===== src/rtl/lock_pkg.sv =====
// rtl/lock_pkg.sv - shared state encoding and defaults for the code lock
package lock_pkg;

  // Two-bit binary encoding; every code point is a real state.
  typedef enum logic [1:0] {
    IDLE    = 2'd0,
    CHECK   = 2'd1,
    OPEN    = 2'd2,
    LOCKOUT = 2'd3
  } lock_state_e;

  localparam int          CODE_W_DEF    = 3;
  localparam logic [2:0]  RESET_KEY_DEF = 3'b000;

endpackage


===== src/rtl/lock_timer.sv =====
// rtl/lock_timer.sv - loadable down-counter shared by OPEN and LOCKOUT
module lock_timer #(
  parameter int W = 4
) (
  input  logic         clk,
  input  logic         rst_n,
  input  logic         load,
  input  logic [W-1:0] load_val,
  input  logic         dec,
  output logic [W-1:0] value,
  output logic         zero
);

  // Load wins over decrement; the count parks at zero.
  always_ff @(posedge clk or negedge rst_n) begin
    if (!rst_n) begin
      value <= '0;
    end else if (load) begin
      value <= load_val;
    end else if (dec && (value != '0)) begin
      value <= value - 1'b1;
    end
  end

  assign zero = (value == '0);

endmodule


===== src/rtl/code_lock_controller.sv =====
// rtl/code_lock_controller.sv - entry/key registers and unlock/lockout sequencer
module code_lock_controller
  import lock_pkg::*;
#(
  parameter int                CODE_W         = CODE_W_DEF,
  parameter logic [CODE_W-1:0] RESET_KEY      = CODE_W'(RESET_KEY_DEF),
  parameter int                MAX_TRIES      = 3,
  parameter int                OPEN_CYCLES    = 8,
  parameter int                LOCKOUT_CYCLES = 16
) (
  input  logic              clk,
  input  logic              rst_n,
  input  logic [CODE_W-1:0] code_in,
  input  logic              enter,
  input  logic              prog,
  input  logic              match_in,
  output logic [CODE_W-1:0] cmp_entry,
  output logic [CODE_W-1:0] cmp_key,
  output logic              unlock,
  output logic              alarm,
  output logic              busy,
  output logic [2:0]        fail_cnt
);

  localparam int TMR_MAX = (OPEN_CYCLES > LOCKOUT_CYCLES) ? OPEN_CYCLES : LOCKOUT_CYCLES;
  localparam int TW      = (TMR_MAX > 1) ? $clog2(TMR_MAX) : 1;

  lock_state_e state, state_nxt;

  logic          tmr_load;
  logic [TW-1:0] tmr_load_val;
  logic          tmr_dec;
  logic [TW-1:0] tmr_value;
  logic          tmr_zero;
  logic          key_wr;
  logic          fail_last;

  // One more failure reaches the lockout threshold.
  assign fail_last = (({1'b0, fail_cnt} + 4'd1) >= 4'(MAX_TRIES));
  assign key_wr    = (state == OPEN) && enter && prog;

  lock_timer #(.W(TW)) u_timer (
    .clk      (clk),
    .rst_n    (rst_n),
    .load     (tmr_load),
    .load_val (tmr_load_val),
    .dec      (tmr_dec),
    .value    (tmr_value),
    .zero     (tmr_zero)
  );

  // Next-state and timer control; match_in is only consulted in CHECK.
  always_comb begin
    state_nxt    = state;
    tmr_load     = 1'b0;
    tmr_load_val = '0;
    tmr_dec      = 1'b0;
    case (state)
      IDLE: begin
        if (enter) state_nxt = CHECK;
      end
      CHECK: begin
        if (match_in) begin
          state_nxt    = OPEN;
          tmr_load     = 1'b1;
          tmr_load_val = TW'(OPEN_CYCLES - 1);
        end else if (!fail_last) begin
          state_nxt = IDLE;
        end else begin
          state_nxt    = LOCKOUT;
          tmr_load     = 1'b1;
          tmr_load_val = TW'(LOCKOUT_CYCLES - 1);
        end
      end
      OPEN: begin
        if (key_wr || tmr_zero) state_nxt = IDLE;
        else                    tmr_dec   = 1'b1;
      end
      LOCKOUT: begin
        if (tmr_zero) state_nxt = IDLE;
        else          tmr_dec   = 1'b1;
      end
      default: state_nxt = IDLE;
    endcase
  end

  // State, datapath registers and outputs registered from the next state.
  always_ff @(posedge clk or negedge rst_n) begin
    if (!rst_n) begin
      state     <= IDLE;
      cmp_entry <= '0;
      cmp_key   <= RESET_KEY;
      fail_cnt  <= 3'd0;
      unlock    <= 1'b0;
      alarm     <= 1'b0;
      busy      <= 1'b0;
    end else begin
      state  <= state_nxt;
      unlock <= (state_nxt == OPEN);
      alarm  <= (state_nxt == LOCKOUT);
      busy   <= (state_nxt == CHECK) || (state_nxt == LOCKOUT);

      if ((state == IDLE) && enter) cmp_entry <= code_in;
      if (key_wr)                   cmp_key   <= code_in;

      if (state == CHECK) begin
        if (match_in)        fail_cnt <= 3'd0;
        else if (!fail_last) fail_cnt <= fail_cnt + 3'd1;
        else                 fail_cnt <= 3'(MAX_TRIES);
      end else if ((state == LOCKOUT) && tmr_zero) begin
        fail_cnt <= 3'd0;
      end
    end
  end

endmodule


===== config.mk =====
export PLATFORM = ihp-sg13g2
export DESIGN_NAME = code_lock_controller
export DESIGN_NICKNAME = d
export VERILOG_FILES = /design/src/rtl/lock_pkg.sv /design/src/rtl/lock_timer.sv /design/src/rtl/code_lock_controller.sv
export SDC_FILE = /design/constraint.sdc
export NUM_CORES = 1
export LEC_CHECK = 0
export ABC_AREA = 1
export CAP_MARGIN = 20
export CORE_AREA = 24 24 87 90
export DETAILED_ROUTE_END_ITERATION = 16
export DIE_AREA = 0 0 111 114
export DONT_BUFFER_PORTS = 1
export PLACE_DENSITY = 0.5
export SLEW_MARGIN = 5
export SYNTH_ARGS = -nofsm -noshare
export SYNTH_HDL_FRONTEND = slang
export SYNTH_SLANG_ARGS = --single-unit

===== constraint.sdc =====
create_clock -name clk -period 0.86 [get_ports clk]
set_input_delay 0.043 -clock clk [delete_from_list [all_inputs] [get_ports clk]]
set_output_delay 0.043 -clock clk [all_outputs]
set_load 0.02 [all_outputs]

==> After elaboration in Yosys (flattened, before gate mapping) <==
Cells that the tools add are included.
{ "classes": {"n_addsub": 3, "n_lt_le_gt_ge": 1, "n_eq_ne": 6, "muxes": 21, "reduce_logical": 12} }
{ "ops": {"columns": ["operator", "count"], "rows": [
  ["$mux 4", 5],
  ["$mux 3", 4],
  ["$mux 2", 5],
  ["$eq 2x2->1 const B", 4],
  ["$pmux 2 s4", 1],
  ["$logic_and 1x1->1", 5],
  ["$mux 1", 5],
  ["$add 3x1->4 const B", 1],
  ["$eq 2x1->1 const B", 2],
  ["$ge 4x2->1 const B", 1],
  ["$logic_not 4->1", 1],
  ["$reduce_bool 2->1", 2],
  ["$reduce_bool 4->1", 1],
  ["$sub 4x1->4 const B", 1],
  ["$add 3x1->3 const B", 1],
  ["$logic_not 2->1", 1],
  ["$logic_or 1x1->1", 2],
  ["$pmux 1 s2", 1]
]} }
{ "totals": {"register_bits": 18, "out_inout_bits": 12, "elab_cells": 51} }

==> Depth between registers and ports, before layout <==
Gate-level depths: netlist of run 1.
{ "logic_depth": {"ltp_word": 9, "depth_mapped": 8} }

==> Hierarchy <==
A second synthesis of run 1 with hierarchy kept.
{ "hier_totals": {"hier_cells": 97, "hier_area_um2": 1447.9} }
{ "by_module_without_submodules": {"columns": ["module", "n_inst", "cells_per_inst", "area_each_um2", "seq_area_each_um2"], "rows": [
  ["code_lock_controller", 1, 59, 983.4, 587.9],
  ["lock_timer", 1, 38, 464.5, 196.0]
]} }

==> Worst setup path before layout of run 1 <==
No wires, ideal clock.
{ "synth_timing": {"kind": "reg2reg", "startpoint": "register fail_cnt[1]", "endpoint": "register u_timer.value[2]", "setup_time_ns": 0.120, "arrival_time_ns": 0.697, "required_time_ns": 0.740, "slack_ns": 0.043, "path_stages_with_launch": 5, "n_path_buf": 0, "cell_sequence": "dfrbpq_1 o21ai_1 nand3_1 nand2_1 nand2_1"} }
{ "synth_between": {"elab_chain_len": 6, "elab_cells_between_ends": 10} }
{ "synth_rtl": {"columns": ["item", "line", "text"], "rows": [
  ["start: declaration", "code_lock_controller.sv:22", "output logic [2:0] fail_cnt"],
  ["start signal: assignment", "code_lock_controller.sv:108", "else if (!fail_last) fail_cnt <= fail_cnt + 3'd1;"],
  ["start signal: assignment", "code_lock_controller.sv:109", "else fail_cnt <= 3'(MAX_TRIES);"],
  ["$add 3x1->4 *", "code_lock_controller.sv:39", "assign fail_last = (({1'b0, fail_cnt} + 4'd1) >= 4'(MAX_TRIES));"],
  ["$ge 4x2->1 *", "code_lock_controller.sv:39", null],
  ["$mux 4 / $mux 1 (equally long branches)", "code_lock_controller.sv:67", "end else if (!fail_last) begin"],
  ["$mux 4 / $mux 1 (equally long branches)", "code_lock_controller.sv:63", "if (match_in) begin"],
  ["$mux 4 / $mux 1 (equally long branches)", "code_lock_controller.sv:58", "case (state)"],
  ["$mux 4 / $reduce_bool 2->1 (equally long branches)", null, null],
  ["end signal: assignment", "lock_timer.sv:19", "value <= load_val;"],
  ["end signal: assignment", "lock_timer.sv:21", "value <= value - 1'b1;"],
  ["end: declaration", "lock_timer.sv:10", "output logic [W-1:0] value,"]
]} }
Every way passes the cells marked *; elsewhere a longest branch is shown, timed or not.
A chain may end at the register's enable or synchronous reset.

==> Worst setup path after layout of run 1 <==
{ "layout_timing": {"startpoint": "register state[1]", "endpoint": "register unlock"} }
{ "layout_between": {"elab_chain_len": 7, "elab_cells_between_ends": 12} }
{ "layout_rtl": {"columns": ["item", "line", "text"], "rows": [
  ["start: declaration", "code_lock_controller.sv:28", "lock_state_e state, state_nxt;"],
  ["start signal: assignment", "code_lock_controller.sv:98", "state <= state_nxt;"],
  ["$eq 2x2->1", "code_lock_controller.sv:40, code_lock_controller.sv:58", null],
  ["$logic_and 1x1->1 (2 in series)", "code_lock_controller.sv:40", "assign key_wr = (state == OPEN) && enter && prog;"],
  ["$logic_or 1x1->1", "code_lock_controller.sv:76", "if (key_wr || tmr_zero) state_nxt = IDLE;"],
  ["$mux 2", "code_lock_controller.sv:76", null],
  ["$pmux 2 s4 *", "code_lock_controller.sv:58", null],
  ["named net state_nxt[1]", "code_lock_controller.sv:28", null],
  ["$eq 2x2->1 *", "code_lock_controller.sv:99", "unlock <= (state_nxt == OPEN);"],
  ["end signal: assignment", "code_lock_controller.sv:99", null],
  ["end: declaration", "code_lock_controller.sv:19", "output logic unlock,"]
]} }
The timed path passes the listed nets; every way through them passes the cells marked *.

==> summary.txt, run 1 <==
Run status
  • Run status: complete, no violations

Timing
  • Final worst-path cycle share: 99.1%
  • Unrepaired setup endpoints after global routing: yes
  • Worst hold slack: 0.0755 ns
  • Hold Fails Final Rpt: 0
  • Final setup fails: 0
  • Slew headroom: 91.5%
  • Post-layout min period: 0.852 ns
  • Final worst slack: 0.00760 ns
  • Max-fanout violation count: 0
  • Clock Skew: 0.00231 ns
  • Worst Tran Pin Value: 0.214 ns
  • Max-slew violation count: 0
  • Achievable Freq: 1.17 GHz

Placed design
  • Worst slack, placed: -0.0253 ns
  • Post-DP HPWL: 1.71 mm
  • Final Wtd Congestion: 0.499
  • Input/output buffers: 0

Clocking
  • Root Driver: buf_2
  • Clock slew at reported path FFs: 0.04 ns
  • Insertion delay to the later sink of the worst-skew pair: 0.18 ns
  • Cts bufs inserted: 5
  • H-tree depth: 2
  • Worst-case clock buffer depth: 2
  • Clock Sinks: 16
  • CTS tree: done

Route
  • Metal4 WL post-DR: 44 um
  • Routed length on Metal2: 1.20 mm
  • Initial DRT Pass Iterations: 4
  • # DRC: 0
  • Vias: 557
  • Metal3 WL: 1.09 mm
  • Total Routed Length: 2.34 mm
  • Via density: 5.63
  • Antenna violation net count after detailed routing: 0
  • Number of DRC markers in iteration 0: 26
  • Post-DR wirelength/cell: 23.6 um

Floorplanning
  • # Taps: 0
  • Die width: 111 um
  • Core area: 0.00380 mm2
  • # rows: 16
  • # IOs: 20
  • DIE HEIGHT: 114 um
  • Die area: 0.0127 mm2
  • Initial core utilization: 34.0%

GRT
  • Total grt overflow: 0
  • Total global routing track utilization: 2.80%
  • Vias in the first global route: 551
  • First-pass GRT wire length: 3.51 mm
  • Pin count of the biggest net entering global routing: 17
  • Initial antenna violation count: 0

Finish
  • Area delta synth->final: 22.0%
  • N_diodes: 0
  • Final net count: 109
  • Layout cell share with drive strength beyond 1: 21.2%
  • Filler instances: 236

Synthesis
  • #FFs+latches synth: 16
  • Register area share after synthesis: 60.6%
  • Synth warn: 1
  • Synth top area share: 60.6%
  • Syn Nets: 79
  • Top FF cell, synth: dfrbpq_1
  • Yosys cell types: 17
  • Yosys top cell by area: dfrbpq_1
  • Post-Syn Instances: 71
  • Mean area per synthesized cell: 18.2 um2
  • Syn Std Cell Area: 0.00129 mm2
  • Area contributors post-synth: dfrbpq_1, nand2_1, mux2_1, nand3_1, o21ai_1

Pwr
  • Static Leakage: 147 nW
  • Pwr Density: 1780 mW/mm2
  • Peak VDD IR: 7.00 mV

Worst hold path
  • Hold Path Class: primary input to flip-flop

Setup path
  • CP Capture Type: flip-flop
  • Slowest cell on crit path: dfrbpq_2
  • Worst path cell trace: nand2_2, nand2b_2, nand3_1, nand2_2, nor2b_2
  • Worst-path fanout max: 6
  • Type of origin of the critical path: flip-flop
  • Slowest cell delay on critical path: 0.22 ns
  • CP dominant cell by count: nand2_2
  • Setup CP Type: flip-flop to flip-flop
  • Arrival @ worst endpoint: 0.91 ns
  • Buffer and inverter count on the worst path: 0
  • Family with the most delay on the worst path: simple AND/OR/NAND/NOR gates
  • Req. time, crit path: 0.92 ns

Run
  • Max_cap viols: 0
-- synth_stat cells, types with 4 or more instances --
master	count
mux2_1	6
inv_1	6
nor2b_1	4
dfrbpq_1	16
nand3_1	8
o21ai_1	6
nand2_1	15
-- per-layer routing --
| layer | part of all wire, % | global-route usage [%] |
|---|---|---|
| Metal5 | 0 | 0 |
| Metal4 | 1.9 | 0 |
| Metal3 | 47 | 4.55 |
| Metal2 | 51 | 6.98 |
-- layout make-up --
| class | count | area (um2) | area share, % |
|---|---|---|---|
| flip-flops and latches | 16 | 795 | 50.3 |
| multi-input cells | 47 | 484 | 30.7 |
| repair buffers | 24 | 212 | 13.4 |
| clock buffers | 5 | 45.4 | 2.87 |
| inverters | 6 | 34.5 | 2.18 |
| tie cells | 1 | 7.26 | 0.460 |
-- repair_timing --
action	in CTS	in global routing
setup endpoints to repair	4	9
endpoints found under the hold margin	22	0
gates resized for setup	1	12
pin swaps	0	5
setup buffers	2	7
hold buffers	4	0
-- cells in the final DEF (no fill, tap or decap) --
master,count
buf_1,19
nand2_1,13
dfrbpq_1,10
nand3_1,8
o21ai_1,6
mux2_1,6
buf_2,6
dfrbpq_2,6
inv_1,5
dlygate4sd3_1,4
nand2_2,3
nor2b_2,2
nor2b_1,2
nor2_2,1
inv_2,1
nor3_2,1
nand2b_1,1
nand2b_2,1
nor2_1,1
nand4_1,1
a21oi_1,1
tielo,1
-- worst min-delay path: stages --
cell     delay [ns]
nor3_2         0.03
nand2_2        0.04
buf_1          0.07
nand2_1        0.04
-- registers in the layout (all words and copies together), names as in the netlist --
| name | cells |
|---|---|
| alarm | 1 |
| u_timer.value | 4 |
| cmp_entry | 3 |
| unlock | 1 |
| fail_cnt | 2 |
| state | 2 |
| cmp_key | 3 |
-- through the flow --
step / total power, mW / instance area, um2 / std cells / util, % / TNS, ns
finish: 2.81 / 1580 / 99 / 41.5 / 0
global route: 3.00 / 1580 / 99 / 41.5 / -0.400
CTS: 2.73 / 1480 / 90 / 38.9 / 0
detailed placement: 2.43 / 1350 / 79 / 35.5 / -0.0513
global placement: 2.43 / 1350 / 79 / 35.5 / -0.0638
floorplan: 2.22 / 1290 / 71 / - / 0
-- cells by family after synthesis --
| logic type | share of synthesized area, % |
|---|---|
| simple gates | 22.4 |
| mux | 8.42 |
| compound gates | 4.91 |
| buf+inv | 3.09 |
| flops | 60.6 |
| other cells | 0.561 |
-- final timing paths --
check,from,to,slack [ns],cells after the start
min in group asynchronous,rst_n,u_timer.value[3],0.59,2
worst min-delay path,match_in,alarm,0.08,4
worst max-delay path,state[1],unlock,0.008,5
worst max register to register,state[1],unlock,0.008,5
worst min register to register,u_timer.value[1],u_timer.value[1],0.32,2
max in group asynchronous,rst_n,cmp_key[1],0.24,2
-- power breakdown --
| part | switching (mW) | total [mW] | internal (mW) |
|---|---|---|---|
| logic | 0.368 | 0.751 | 0.383 |
| registers | 0.275 | 1.80 | 1.52 |
| clock network | 0.149 | 0.264 | 0.114 |
Note: power is estimated with default switching activity, not from simulation.
==> run 2: changes to the inputs <==
--- a/config.mk
+++ b/config.mk
@@ -7,9 +7,9 @@
 export LEC_CHECK = 0
 export ABC_AREA = 1
 export CAP_MARGIN = 20
-export CORE_AREA = 24 24 87 90
+export CORE_AREA = 20 20 83 86
 export DETAILED_ROUTE_END_ITERATION = 16
-export DIE_AREA = 0 0 111 114
+export DIE_AREA = 0 0 103 106
 export DONT_BUFFER_PORTS = 1
 export PLACE_DENSITY = 0.5
 export SLEW_MARGIN = 5
==> run 2 against run 1 <==
  * First-iteration DRC count down 62%
  * Critical path type unchanged
  * Worst hold slack got worse by 0.0020 ns
  * Maximum frequency is 1.5% higher
  * Sequential power down 2%
  * Non-clock buffer count fell by 7
  * Clock skew up 0.0039 ns
  * Critical path depth is 1 higher
  * Design area decreased by 3.6%
==> summary.txt, run 2 (synthesis gave the netlist of run 1 again) <==
Clocking
  • CTS tree: done
  • Root Driver: buf_2
  • Clock Sinks: 16 (unchanged)
  • Insertion delay to the later sink of the worst-skew pair: 0.18 ns (about the same)
  • Clock slew at reported path FFs: 0.05 ns (about the same)
  • Worst-case clock buffer depth: 2 (unchanged)
  • H-tree depth: 2 (unchanged)
  • Cts bufs inserted: 5 (unchanged)

GRT
  • Total grt overflow: 0 (unchanged)
  • Initial antenna violation count: 0 (unchanged)
  • First-pass GRT wire length: 3.41 mm (-2.9%)
  • Total global routing track utilization: 3.06% (+0.26 points)
  • Vias in the first global route: 568 (+3.1%)
  • Pin count of the biggest net entering global routing: 17 (unchanged)

Setup path
  • Arrival @ worst endpoint: 0.90 ns (about the same)
  • Reg2Reg Depth: 6 (+1)
  • Req. time, crit path: 0.92 ns (about the same)
  • CP Capture Type: flip-flop
  • Crit path launch: u_timer.value[0]
  • Type of origin of the critical path: flip-flop
  • Reg2reg start: u_timer.value[0]
  • Reg2reg end: unlock
  • End of the critical path: unlock
  • Reg-to-reg slack, setup: 0.02 ns (about the same)
  • Setup CP Type: flip-flop to flip-flop
  • Worst-path fanout max: 3 (-3)

Worst hold path
  • HP Start: match_in
  • Hold Path Class: primary input to flip-flop

Timing
  • Hold Fails Final Rpt: 0 (unchanged)
  • Final worst-path cycle share: 97.6% (-1.5 points)
  • Slew headroom: 91.2% (-0.28 points)
  • Worst Tran Pin Value: 0.221 ns (+0.00692 ns)
  • Final worst slack: 0.0203 ns (+0.0127 ns)
  • Max-fanout violation count: 0 (unchanged)
  • Post-layout min period: 0.840 ns (-0.0127 ns)
  • Final setup fails: 0 (unchanged)
  • Unrepaired setup endpoints after global routing: yes
  • Max-slew violation count: 0 (unchanged)
  • TNS Setup: 0 ns (unchanged)
  • Clock Skew: 0.00617 ns (+0.00386 ns)
  • Achievable Freq: 1.19 GHz (+1.5%)
  • Worst hold slack: 0.0734 ns (-0.00205 ns)

Pwr
  • Tot Pwr: 2.79 mW (-0.88%)
  • Net Sw Frac: 28.3% (+0.12 points)
  • Comb pwr share: 26.8% (about the same)
  • Clk pwr share: 9.9% (+0.5 points)
  • Sw Pwr: 0.788 mW (-0.47%)
  • Static Leakage: 147 nW (+0.33%)
  • Int Power: 2.00 mW (-1.0%)
  • Pwr Density: 1830 mW/mm2 (+2.8%)
  • Peak VDD IR: 7.53 mV (+7.5%)
  • Sequential power share: 63.3% (-0.6 points)

Finish
  • Layout cell share with drive strength beyond 1: 19.6% (-1.6 points)
  • Multi-input logic area: 477 um2 (-1.5%)
  • Area delta synth->final: 17.7%
  • Register area: 789 um2 (-0.68%)
  • Filler instances: 241 (+2.1%)
  • Most frequent cells in the layout: dfrbpq_1, nand2_1, buf_1
  • N_diodes: 0 (unchanged)
  • Final net count: 102 (-6.4%)
  • Largest reg by FF count: u_timer.value
  • Final Cell Area: 0.00152 mm2 (-3.6%)
  • Final cell count without fillers: 92 (-7.1%)
  • Largest register FFs: 4 (unchanged)
  • Most common cell after layout, fill and taps aside: dfrbpq_1
  • Largest registers: u_timer.value: 4 flops, cmp_entry: 3 flops, cmp_key: 3 flops
  • Util after Layout: 40.3% (-1.2 points)

Floorplanning
  • DIE HEIGHT: 106 um (-7.0%)
  • # Taps: 0 (unchanged)
  • # rows: 16 (unchanged)
  • Die width: 103 um (-7.2%)
  • Die area: 0.0109 mm2 (-14%)
  • Initial core utilization: 34.3% (+0.26 points)
  • # IOs: 20 (unchanged)
  • Core area: 0.00377 mm2 (-0.76%)

Placed design
  • Final Wtd Congestion: 0.482 (-3.6%)
  • Input/output buffers: 0 (unchanged)
  • DP Area: 0.00134 mm2 (-1.1%)
  • Cells after DPL: 77 (-2.5%)
  • Post-DP HPWL: 1.60 mm (-6.5%)
  • Worst slack, placed: -0.000816 ns (+0.0245 ns)

Run
  • Max_cap viols: 0 (unchanged)

Run status
  • Run status: complete, no violations

Route
  • Total Routed Length: 2.19 mm (-6.0%)
  • Vias: 542 (-2.7%)
  • Initial DRT Pass Iterations: 4 (unchanged)
  • Metal4 WL post-DR: 9 um (-80%)
  • Number of DRC markers in iteration 0: 10 (-62%)
  • Metal3 WL: 1.10 mm (+1.2%)
  • Antenna violation net count after detailed routing: 0 (unchanged)
  • Uppermost layer routed: Metal4
  • Via density: 5.89 (+4.7%)
  • # DRC: 0 (unchanged)
  • Routed length on Metal2: 1.08 mm (-9.9%)
  • Post-DR wirelength/cell: 23.8 um (+1.1%)
-- run 2: repair_timing --
action,CTS,global route
hold buffers,4,0
gates resized for setup,1,7
setup buffers,1,3
hold endpoints to repair,22,0
pin swaps,1,2
setup endpoints to repair,3,5
-- run 2: layout make-up --
class | count | area share (%)
flip-flops and latches | 16 | 51.8
inverters | 6 | 2.15
repair buffers | 17 | 11.2
clock buffers | 5 | 2.98
multi-input cells | 47 | 31.3
tie cells | 1 | 0.477
-- run 2: power by group through the flow --
stage / clock network, mW / registers (mW) / logic [mW]
6_report: 0.275 / 1.76 / 0.748
5_1_grt: 0.318 / 1.80 / 0.850
4_1_cts: 0.283 / 1.77 / 0.680
3_5_place_dp: 0 / 1.78 / 0.625
3_3_place_gp: 0 / 1.78 / 0.632
2_1_floorplan: 0 / 1.76 / 0.455
-- run 2: critical path, stage by stage (launching register included) --
cell      delay [ns]
dfrbpq_2        0.20
nor2_2          0.07
nand3_1         0.13
buf_2           0.12
nand3_1         0.05
nand3_1         0.09
nor2b_1         0.07
-- run 2: worst min path at each step --
stage / to / slack [ns] / cells after the start
floorplan: alarm / 0.14 / 0
global placement: u_timer.value[1] / 0.15 / 0
detailed placement: u_timer.value[2] / 0.15 / 0
CTS: alarm / 0.04 / 3
global route: alarm / 0.06 / 3
finish: alarm / 0.07 / 3
-- run 2: metal layers --
metal	vias up	track usage, %
Metal5	-	0
Metal1	288	-
Metal3	4	5.40
Metal2	250	7.08
Metal4	0	0
==> run 3: changes to the inputs <==
--- a/config.mk
+++ b/config.mk
@@ -11,7 +11,7 @@
 export DETAILED_ROUTE_END_ITERATION = 16
 export DIE_AREA = 0 0 103 106
 export DONT_BUFFER_PORTS = 1
-export PLACE_DENSITY = 0.5
+export PLACE_DENSITY = 0.48
 export SLEW_MARGIN = 5
 export SYNTH_ARGS = -nofsm -noshare
 export SYNTH_HDL_FRONTEND = slang
==> constraint.sdc (replaced) <==
create_clock -name clk -period 1 [get_ports clk]
set_input_delay 0.05 -clock clk [delete_from_list [all_inputs] [get_ports clk]]
set_output_delay 0.05 -clock clk [all_outputs]
set_load 0.02 [all_outputs]
==> run 3 against run 2 <==
  * Global-route usage about the same
  * Design area down 5.0%
  * Sequential power down 13%
  * Critical endpoint is now alarm
  * Largest power group unchanged
==> summary.txt, run 3 (synthesis gave the netlist of run 1 again) <==
Floorplanning
  • Core area: 0.00377 mm2 (unchanged)
  • # rows: 16 (unchanged)
  • Die area: 0.0109 mm2 (unchanged)
  • Initial core utilization: 34.3% (unchanged)
  • DIE HEIGHT: 106 um (unchanged)
  • # IOs: 20 (unchanged)
  • # Taps: 0 (unchanged)
  • Die width: 103 um (unchanged)

Timing
  • Achievable Freq: 1.10 GHz
  • Worst hold slack: 0.0326 ns (-0.0409 ns)
  • Hold Fails Final Rpt: 0 (unchanged)
  • Slew headroom: 86.5% (-4.7 points)
  • Unrepaired setup endpoints after global routing: no
  • Max-fanout violation count: 0 (unchanged)
  • Worst Tran Pin Value: 0.338 ns (+0.118 ns)
  • Final setup fails: 0 (unchanged)
  • Clock Skew: 0.00520 ns (-0.000964 ns)
  • Final worst slack: 0.0937 ns (+0.0734 ns)
  • Final worst-path cycle share: 90.6%
  • Max-slew violation count: 0 (unchanged)
  • Post-layout min period: 0.906 ns
  • TNS Setup: 0 ns (unchanged)

Pwr
  • Sequential power share: 66.8% (+3.5 points)
  • Clk pwr share: 10.2% (+0.3 points)
  • Int Power: 1.64 mW (-18%)
  • Sw Pwr: 0.650 mW (-18%)
  • Comb pwr share: 23.0% (-3.8 points)
  • Peak VDD IR: 5.18 mV (-31%)
  • Pwr Density: 1580 mW/mm2 (-13%)
  • Static Leakage: 151 nW (+2.7%)
  • Net Sw Frac: 28.4% (+0.079 points)

Finish
  • Final net count: 95 (-6.9%)
  • Most frequent cells in the layout: dfrbpq_1, nand2_1, nand3_1
  • N_diodes: 0 (unchanged)
  • Largest reg by FF count: u_timer.value
  • Filler instances: 244 (+1.2%)
  • Largest register FFs: 4 (unchanged)
  • Area delta synth->final: 11.8%
  • Largest registers: u_timer.value: 4 flops, cmp_entry: 3 flops, cmp_key: 3 flops
  • Layout cell share with drive strength beyond 1: 11.8% (-7.8 points)
  • Most common cell after layout, fill and taps aside: dfrbpq_1

Placed design
  • Post-DP HPWL: 1.58 mm (-1.3%)
  • Input/output buffers: 0 (unchanged)
  • Worst slack, placed: 0.120 ns (+0.121 ns)
  • Final Wtd Congestion: 0.476 (-1.1%)

Clocking
  • Worst-case clock buffer depth: 2 (unchanged)
  • Insertion delay to the later sink of the worst-skew pair: 0.19 ns (about the same)
  • Root Driver: buf_2
  • Clock slew at reported path FFs: 0.05 ns (about the same)
  • H-tree depth: 2 (unchanged)
  • Clock Sinks: 16 (unchanged)
  • CTS tree: done
  • Setup bufs post-CTS: 0 (-1)
  • Cts bufs inserted: 5 (unchanged)

Setup path
  • Crit path launch: rst_n
  • Reg2Reg Depth: 8 (+2)
  • Arrival @ worst endpoint: 0.91 ns (about the same)
  • Req. time, crit path: 1.00 ns (+0.08 ns)
  • CP dominant cell by count: buf_1
  • Setup CP Type: primary input to asynchronous set/reset pin
  • Worst path cell trace: dlygate4sd3_1, buf_1, buf_1
  • Reg2reg start: u_timer.value[0]
  • Slowest cell delay on critical path: 0.37 ns (+0.17 ns)
  • CP Capture Type: asynchronous set/reset pin
  • Type of origin of the critical path: primary input
  • Worst-path fanout max: 8 (+5)
  • Reg2reg end: u_timer.value[3]
  • Reg-to-reg slack, setup: 0.14 ns (+0.12 ns)
  • Slowest cell on crit path: dlygate4sd3_1
  • End of the critical path: alarm

GRT
  • First-pass GRT wire length: 3.42 mm (+0.44%)
  • Pin count of the biggest net entering global routing: 17 (unchanged)
  • Total grt overflow: 0 (unchanged)
  • Vias in the first global route: 508 (-11%)
  • Initial antenna violation count: 0 (unchanged)
  • Total global routing track utilization: 3.09% (+0.029 points)

Run
  • Max_cap viols: 0 (unchanged)

Worst hold path
  • Worst Hold Depth: 3 (unchanged)
  • Hold Path Class: primary input to flip-flop

Route
  • Initial DRT Pass Iterations: 4 (unchanged)
  • Via density: 5.72 (-2.9%)
  • Vias: 486 (-10%)
  • Post-DR wirelength/cell: 25.6 um (+7.4%)
  • # DRC: 0 (unchanged)
  • Number of DRC markers in iteration 0: 33 (+23)
  • Antenna violation net count after detailed routing: 0 (unchanged)
  • Total Routed Length: 2.18 mm (-0.77%)

Run status
  • Run status: complete, no violations
[run 3: metal layers]
metal	up-vias	track usage (%)	share of wire, %	wire length [um]
Metal4	0	0	0.37	8
Metal1	274	-	-	-
Metal2	208	8.09	50	1090
Metal5	-	0	0	0
Metal3	4	4.77	50	1080
[run 3: worst min-delay path by stage]
| stage | start | to | slack, ns |
|---|---|---|---|
| floorplan | rst_n | alarm | 0.15 |
| global placement | rst_n | u_timer.value[1] | 0.16 |
| detailed placement | rst_n | cmp_key[2] | 0.16 |
| CTS | match_in | fail_cnt[1] | 0.02 |
| global route | match_in | fail_cnt[1] | 0.04 |
| finish | match_in | fail_cnt[1] | 0.03 |
[run 3: metrics by stage]
step	instances	util (%)	cell area (um2)	power, mW
2_1_floorplan	71	-	1290	1.91
3_5_place_dp	74	34.9	1320	2.05
4_1_cts	83	37.8	1430	2.31
6_report	85	38.3	1450	2.29
3_3_place_gp	74	34.9	1320	2.06
5_1_grt	85	38.3	1450	2.43
[run 3: worst max-delay path: cells and delay by family]
kind | cells | cell delay (ns)
buf+inv | 3 | 0.86
[run 3: layout make-up]
class,instances,area (um2),share of cell area (%)
tie cells,1,7.26,0.502
repair buffers,10,109,7.53
flip-flops and latches,16,786,54.3
clock buffers,5,45.4,3.14
multi-input cells,47,466,32.2
inverters,6,32.7,2.26
[run 3: repair_timing]
action	CTS	global route
endpoints found under the hold margin	22	0
resized for setup	0	2
hold buffers	4	0
setup endpoints to repair	0	2
[run 3: power groups by stage]
stage / Clock (mW) / Sequential, mW / Combinational (mW)
after floorplan: 0 / 1.52 / 0.391
after global placement: 0 / 1.55 / 0.516
after detailed placement: 0 / 1.56 / 0.491
after CTS: 0.244 / 1.54 / 0.526
after global routing: 0.268 / 1.57 / 0.601
final: 0.234 / 1.53 / 0.526
